**src/rtl/multi_decade.sv**
```systemverilog
// Three-digit synchronous BCD up-counter (000-999) with enable and terminal-count flag.
// Each digit is a decade_stage; carry enables ripple combinationally within one clock domain.

module decade_stage (
    input  logic       clk,
    input  logic       rstn,
    input  logic       inc,
    output logic [3:0] q,
    output logic       at9
);

    always_ff @(posedge clk or negedge rstn) begin
        if (!rstn) begin
            q <= 4'd0;
        end else if (inc) begin
            // Wrapping on >=9 keeps any stray code from leaving the 0-9 range.
            if (q >= 4'd9) begin
                q <= 4'd0;
            end else begin
                q <= q + 4'd1;
            end
        end
    end

    assign at9 = (q == 4'd9);

endmodule

module multi_decade (
    input  logic       clk,
    input  logic       rstn,
    input  logic       en,
    output logic [3:0] ones,
    output logic [3:0] tens,
    output logic [3:0] hundreds,
    output logic       done
);

    logic inc_ones;
    logic inc_tens;
    logic inc_hundreds;
    logic ones_at9;
    logic tens_at9;
    logic hundreds_at9;

    // A stage advances only when every lower stage sits at 9 on an enabled edge.
    assign inc_ones     = en;
    assign inc_tens     = inc_ones & ones_at9;
    assign inc_hundreds = inc_tens & tens_at9;

    decade_stage u_ones (
        .clk  (clk),
        .rstn (rstn),
        .inc  (inc_ones),
        .q    (ones),
        .at9  (ones_at9)
    );

    decade_stage u_tens (
        .clk  (clk),
        .rstn (rstn),
        .inc  (inc_tens),
        .q    (tens),
        .at9  (tens_at9)
    );

    decade_stage u_hundreds (
        .clk  (clk),
        .rstn (rstn),
        .inc  (inc_hundreds),
        .q    (hundreds),
        .at9  (hundreds_at9)
    );

    // Terminal count decoded straight from the digit registers, independent of en.
    assign done = ones_at9 & tens_at9 & hundreds_at9;

endmodule

```
**config.mk**
```make
export PLATFORM = ihp-sg13g2
export DESIGN_NAME = multi_decade
export DESIGN_NICKNAME = d
export VERILOG_FILES = /design/src/rtl/multi_decade.sv
export SDC_FILE = /design/constraint.sdc
export NUM_CORES = 1
export LEC_CHECK = 0
export ABC_AREA = 1
export BUFFER_PORTS_ARGS = -buffer_cell sg13g2_buf_2
export CAP_MARGIN = 20
export CELL_PAD_IN_SITES_DETAIL_PLACEMENT = 1
export CELL_PAD_IN_SITES_GLOBAL_PLACEMENT = 2
export CORE_AREA = 25 25 90 93
export CTS_BUF_LIST = sg13g2_buf_2
export DETAILED_ROUTE_END_ITERATION = 8
export DIE_AREA = 0 0 115 118
export PLACE_DENSITY_LB_ADDON = 0.1
export SYNTH_ARGS = -nofsm -noshare
export SYNTH_HDL_FRONTEND = slang
export SYNTH_SLANG_ARGS = --single-unit
export TNS_END_PERCENT = 20
```
**constraint.sdc**
```tcl
create_clock -name clk -period 0.8 [get_ports clk]
set_input_delay 0.04 -clock clk [delete_from_list [all_inputs] [get_ports clk]]
set_output_delay 0.04 -clock clk [all_outputs]
set_load 0.05 [all_outputs]
```
**Yosys cells after proc, flatten, opt, wreduce, memory -nomap -nowiden**

Cells that the tools add are included.

- Bits in registers: 12
- Bits of input ports: 3
- Output and inout bits: 13
- Word-level logic and storage cells: 19

- Add/sub/neg operators: 3
- Magnitude comparators: 3
- Eq/ne operators: 3
- Muxes and demuxes: 3
- Bitwise logic cells: 4

Operators by type and width:

| cell | number |
|---|---|
| $add A4 B1 Y4 const B | 3 |
| $eq A4 B4 Y1 const B | 3 |
| $ge A4 B4 Y1 const B | 3 |
| $mux W4 | 3 |
| $and A1 B1 Y1 | 4 |

**Logic depth before layout (Yosys ltp)**

- Depth after elaboration: 3
- Mapped depth: 7
- Gate-level depth less buffers: 7

**Hierarchy**

From an unflattened synthesis, not the netlist that was laid out.

- Cell total of the unflattened synthesis: 83
- Area, all modules: 1,212.0 µm²

Modules (own cells, without submodules):

| module | instances | cells an instance | area each (µm²) | sequential area each (µm²) |
|---|---|---|---|---|
| decade_stage | 3 | 26 | 390.1 | 196.0 |
| multi_decade | 1 | 5 | 41.7 | 0.0 |

**Worst setup path before layout**

Ideal clock, no wire load.

- Kind: reg-to-output
- From: register u_tens.q[2]
- To: output done
- Arrival: 1.102 ns
- Required time: 0.760 ns
- Slack: -0.342 ns
- Cell stages (with the launch flop): 6
- Path buffers: 0
- Path through: dfrbpq_1 inv_1 nand2_1 nor2_1 inv_1 nor3_1

- Longest elaborated chain between the ends: 3

Ends and longest elaborated chain:

| element | line | RTL |
|---|---|---|
| start, declared | 8 | `output logic [3:0] q,` |
| start signal, assigned | 20 | `q <= q + 4'd1;` |
| $eq A4 B4 Y1 | 25 | `assign at9 = (q == 4'd9);` |
| $and A1 B1 Y1 (2 in series) | 76 | `assign done = ones_at9 & tens_at9 & hundreds_at9;` |
| end, declared | 36 | `output logic done` |

No other way between the ends.

**Final worst setup path**

- From: register u_ones.q[3]
- To: output done

- Longest elaborated chain between the ends: 3

Ends and longest elaborated chain:

| element | line |
|---|---|
| start, declared | 8 |
| start signal, assigned | 20 |
| $eq A4 B4 Y1 | 25 |
| $and A1 B1 Y1 (2 in series) | 76 |

No other way between the ends.

==> flow_summary_export.csv <==
group,metric,value,unit
final_layout,fin_nets,139,
global_routing,grt_first_pass_wirelength,4.55,mm
final_layout,drive_gt1_frac,0.348,
clock_network,clk_pin_slew_worst_paths,0.08,ns
sta,slew_viol_final,0,
placement,pre_cts_slack,0.00850,ns
worst_hold_path,holdPathStages,2,
yosys,ys_types,15,
final_layout,n_antenna_cell,0,
yosys,netlist_area,1230,sq um
worst_hold_path,hold_path_class,"input port to register",
global_routing,overflow,0,
routing,wl_per_cell,21.2,um
sta,max_freq,1090,MHz
setup_path,cp.required,0.76,ns
routing,vias,679,
placement,io_buffers,15,
yosys,netlist_instances,94,
routing,route.metal3.wl,1.14,mm
sta,fin_hold_ws,0.0519,ns
floorplan,die_w,115,um
sta,worstMarginPinSlew,0.121,ns
setup_path,regToRegEndpoint,"u_hundreds.q[2]$_DFFE_PN0P_",
sta,fin_ws,-0.117,ns
sta,rsz0062_at_grt,"true",
run_status,status,"complete, but fails checks",
sta,period_share,1.15,
sta,fanout_violations,0,
yosys,avgSynthCellArea,13.1,sq um
yosys,ys_seq_area_frac,0.479,
floorplan,initial_core_util,0.297,
floorplan,core,4130,sq um
sta,finalSetupViolations,5,
routing,wl_metal4,10,um
global_routing,grt_max_degree,8,
setup_path,critPathArrivalTime,0.88,ns
yosys,yosysWarnings,1,
floorplan,std_cell_rows,17,
run_status,violations,"setup timing",
routing,route.top_layer_used,"Metal4",
setup_path,critPathKind,"register to output pin",
global_routing,grt_pass1_vias,762,
final_layout,final_common_cell,"nand2_1",
routing,wl_metal2,1.71,mm
sta,finalClockSkew,0.00534,ns
clock_network,cts_root_buf,"buf_2",
routing,antenna_left,0,
setup_path,worst_r2r_startpoint,"u_tens.q[2]$_DFFE_PN0P_",
yosys,syn_nets,97,
sta,hold_viol,0,
yosys,ys_seq_elements,12,
sta,relSlewSlack,0.952,
global_routing,antenna_found_initial,0,
final_layout,instances_no_fill,135,
worst_hold_path,min-delay-start,"en",
placement,dp.cells,124,
sta,fin_setup_tns,-0.157,ns
global_routing,grt.total_usage,0.0309,
routing,dr.pass1.iters,4,
setup_path,crit_path_end_kind,"output pin",
power_and_ir_drop,leakage,148,nW
clock_network,cts_buffers,3,
clock_network,clkLatencyLatePin,0.18,ns
routing,wirelength,2.86,mm
clock_network,cts_sinks,12,
floorplan,io_pins,16,
setup_path,critPathLaunchType,"register",
routing,drt_iter0_drc,32,
power_and_ir_drop,powerDensity,1420,nW/um^2
floorplan,die-height,118,um
routing,vias_per_cell,5.03,
job,max-cap-violations,0,
final_layout,layout_common_cells,"nand2_1, buf_2, buf_1",
setup_path,worst_r2r_path_depth,8,
floorplan,num_tap_cells,0,
clock_network,hold_buffers,0,
final_layout,fin_util,0.395,
setup_path,r2r_setup_slack,-0.02,ns
floorplan,die_area,13600,sq um
power_and_ir_drop,peakVddDrop,13200,uV
sta,post-route-min-period,0.917,ns
clock_network,cts_tree,"built",
final_layout,syn_to_final_growth,32.8,%
clock_network,htreeDepth,1,
placement,place_hpwl,2.19,mm
worst_hold_path,hold_path_end,"u_ones.q[0]$_DFFE_PN0P_",
routing,drc,0,
clock_network,clk_path_buf_depth,2,
setup_path,crit_fanout,2,
placement,routabilityCongestion,0.458,
## kinds of logic (layout without fill, tap and decap cells)
logic type	count (synthesis)	count (layout)	synth area share
AOI/OAI and AO/OA	12	12	0.0901
buffers and inverters	12	53	0.0561
and+or+nand+nor	58	58	0.375
DFF	12	12	0.479
## how the worst max path moves through the flow
stage                                  from                     endpoint  slack, ns
finish              u_ones.q[3]$_DFFE_PN0P_                         done      -0.12
detailed placement  u_ones.q[1]$_DFFE_PN0P_      u_tens.q[1]$_DFFE_PN0P_      0.009
floorplan           u_ones.q[0]$_DFFE_PN0P_  u_hundreds.q[3]$_DFFE_PN0P_      -0.07
CTS                 u_ones.q[3]$_DFFE_PN0P_                         done      -0.11
global placement    u_ones.q[2]$_DFFE_PN0P_      u_tens.q[1]$_DFFE_PN0P_       0.01
global route        u_ones.q[3]$_DFFE_PN0P_                         done      -0.17
## layer usage
layer	up-vias	global-route usage
Metal2	289	0.0815
Metal1	388	-
Metal5	-	0
Metal4	0	0
Metal3	2	0.0456
## through the flow
stage          cell area, sq um  power, mW
3_5_place_dp               1510       2.08
6_report                   1630       2.32
5_1_grt                    1630       2.48
2_1_floorplan              1260       1.72
3_3_place_gp               1510       2.06
4_1_cts                    1610       2.36
## repair_timing
action / CTS / global route
setup buffers: 4 / 4
pin swaps: 8 / 5
gates resized for setup: 7 / 1
endpoints found under the setup margin: 7 / 14
## where the power goes
| group | switching [mW] | internal (mW) |
|---|---|---|
| logic | 0.637 | 0.313 |
| registers | 0.0645 | 1.06 |
| clock network | 0.143 | 0.0993 |
## worst max-delay path, stage by stage (launching register included)
cell,delay [ns]
dfrbpq_2,0.21
nand2_2,0.05
inv_2,0.03
nand4_1,0.14
nor3_2,0.14
buf_8,0.12
## final cells by class
type	count	area, sq um
Fill cell	330	2500
Sequential cell	12	608
Timing Repair Buffer	37	327
Multi-Input combinational cell	70	590
Clock buffer	4	36.3
Inverter	12	70.8
## flip-flops by register name (all words and copies together), names as in the netlist
signal,cells
u_tens.q,4
u_hundreds.q,4
u_ones.q,4
## cells in the mapped netlist, drive strengths merged
cell type,n,area share
nand2,31,0.19
nor2,16,0.10
dfrbpq,12,0.48
inv,12,0.056
a21oi,8,0.059
nand3,5,0.037
nor3,4,0.035
o21ai,3,0.022
a22oi,1,0.0088
nand2b,1,0.0074
nand4,1,0.0089
No activity file was read; power rests on OpenSTA's default activity.
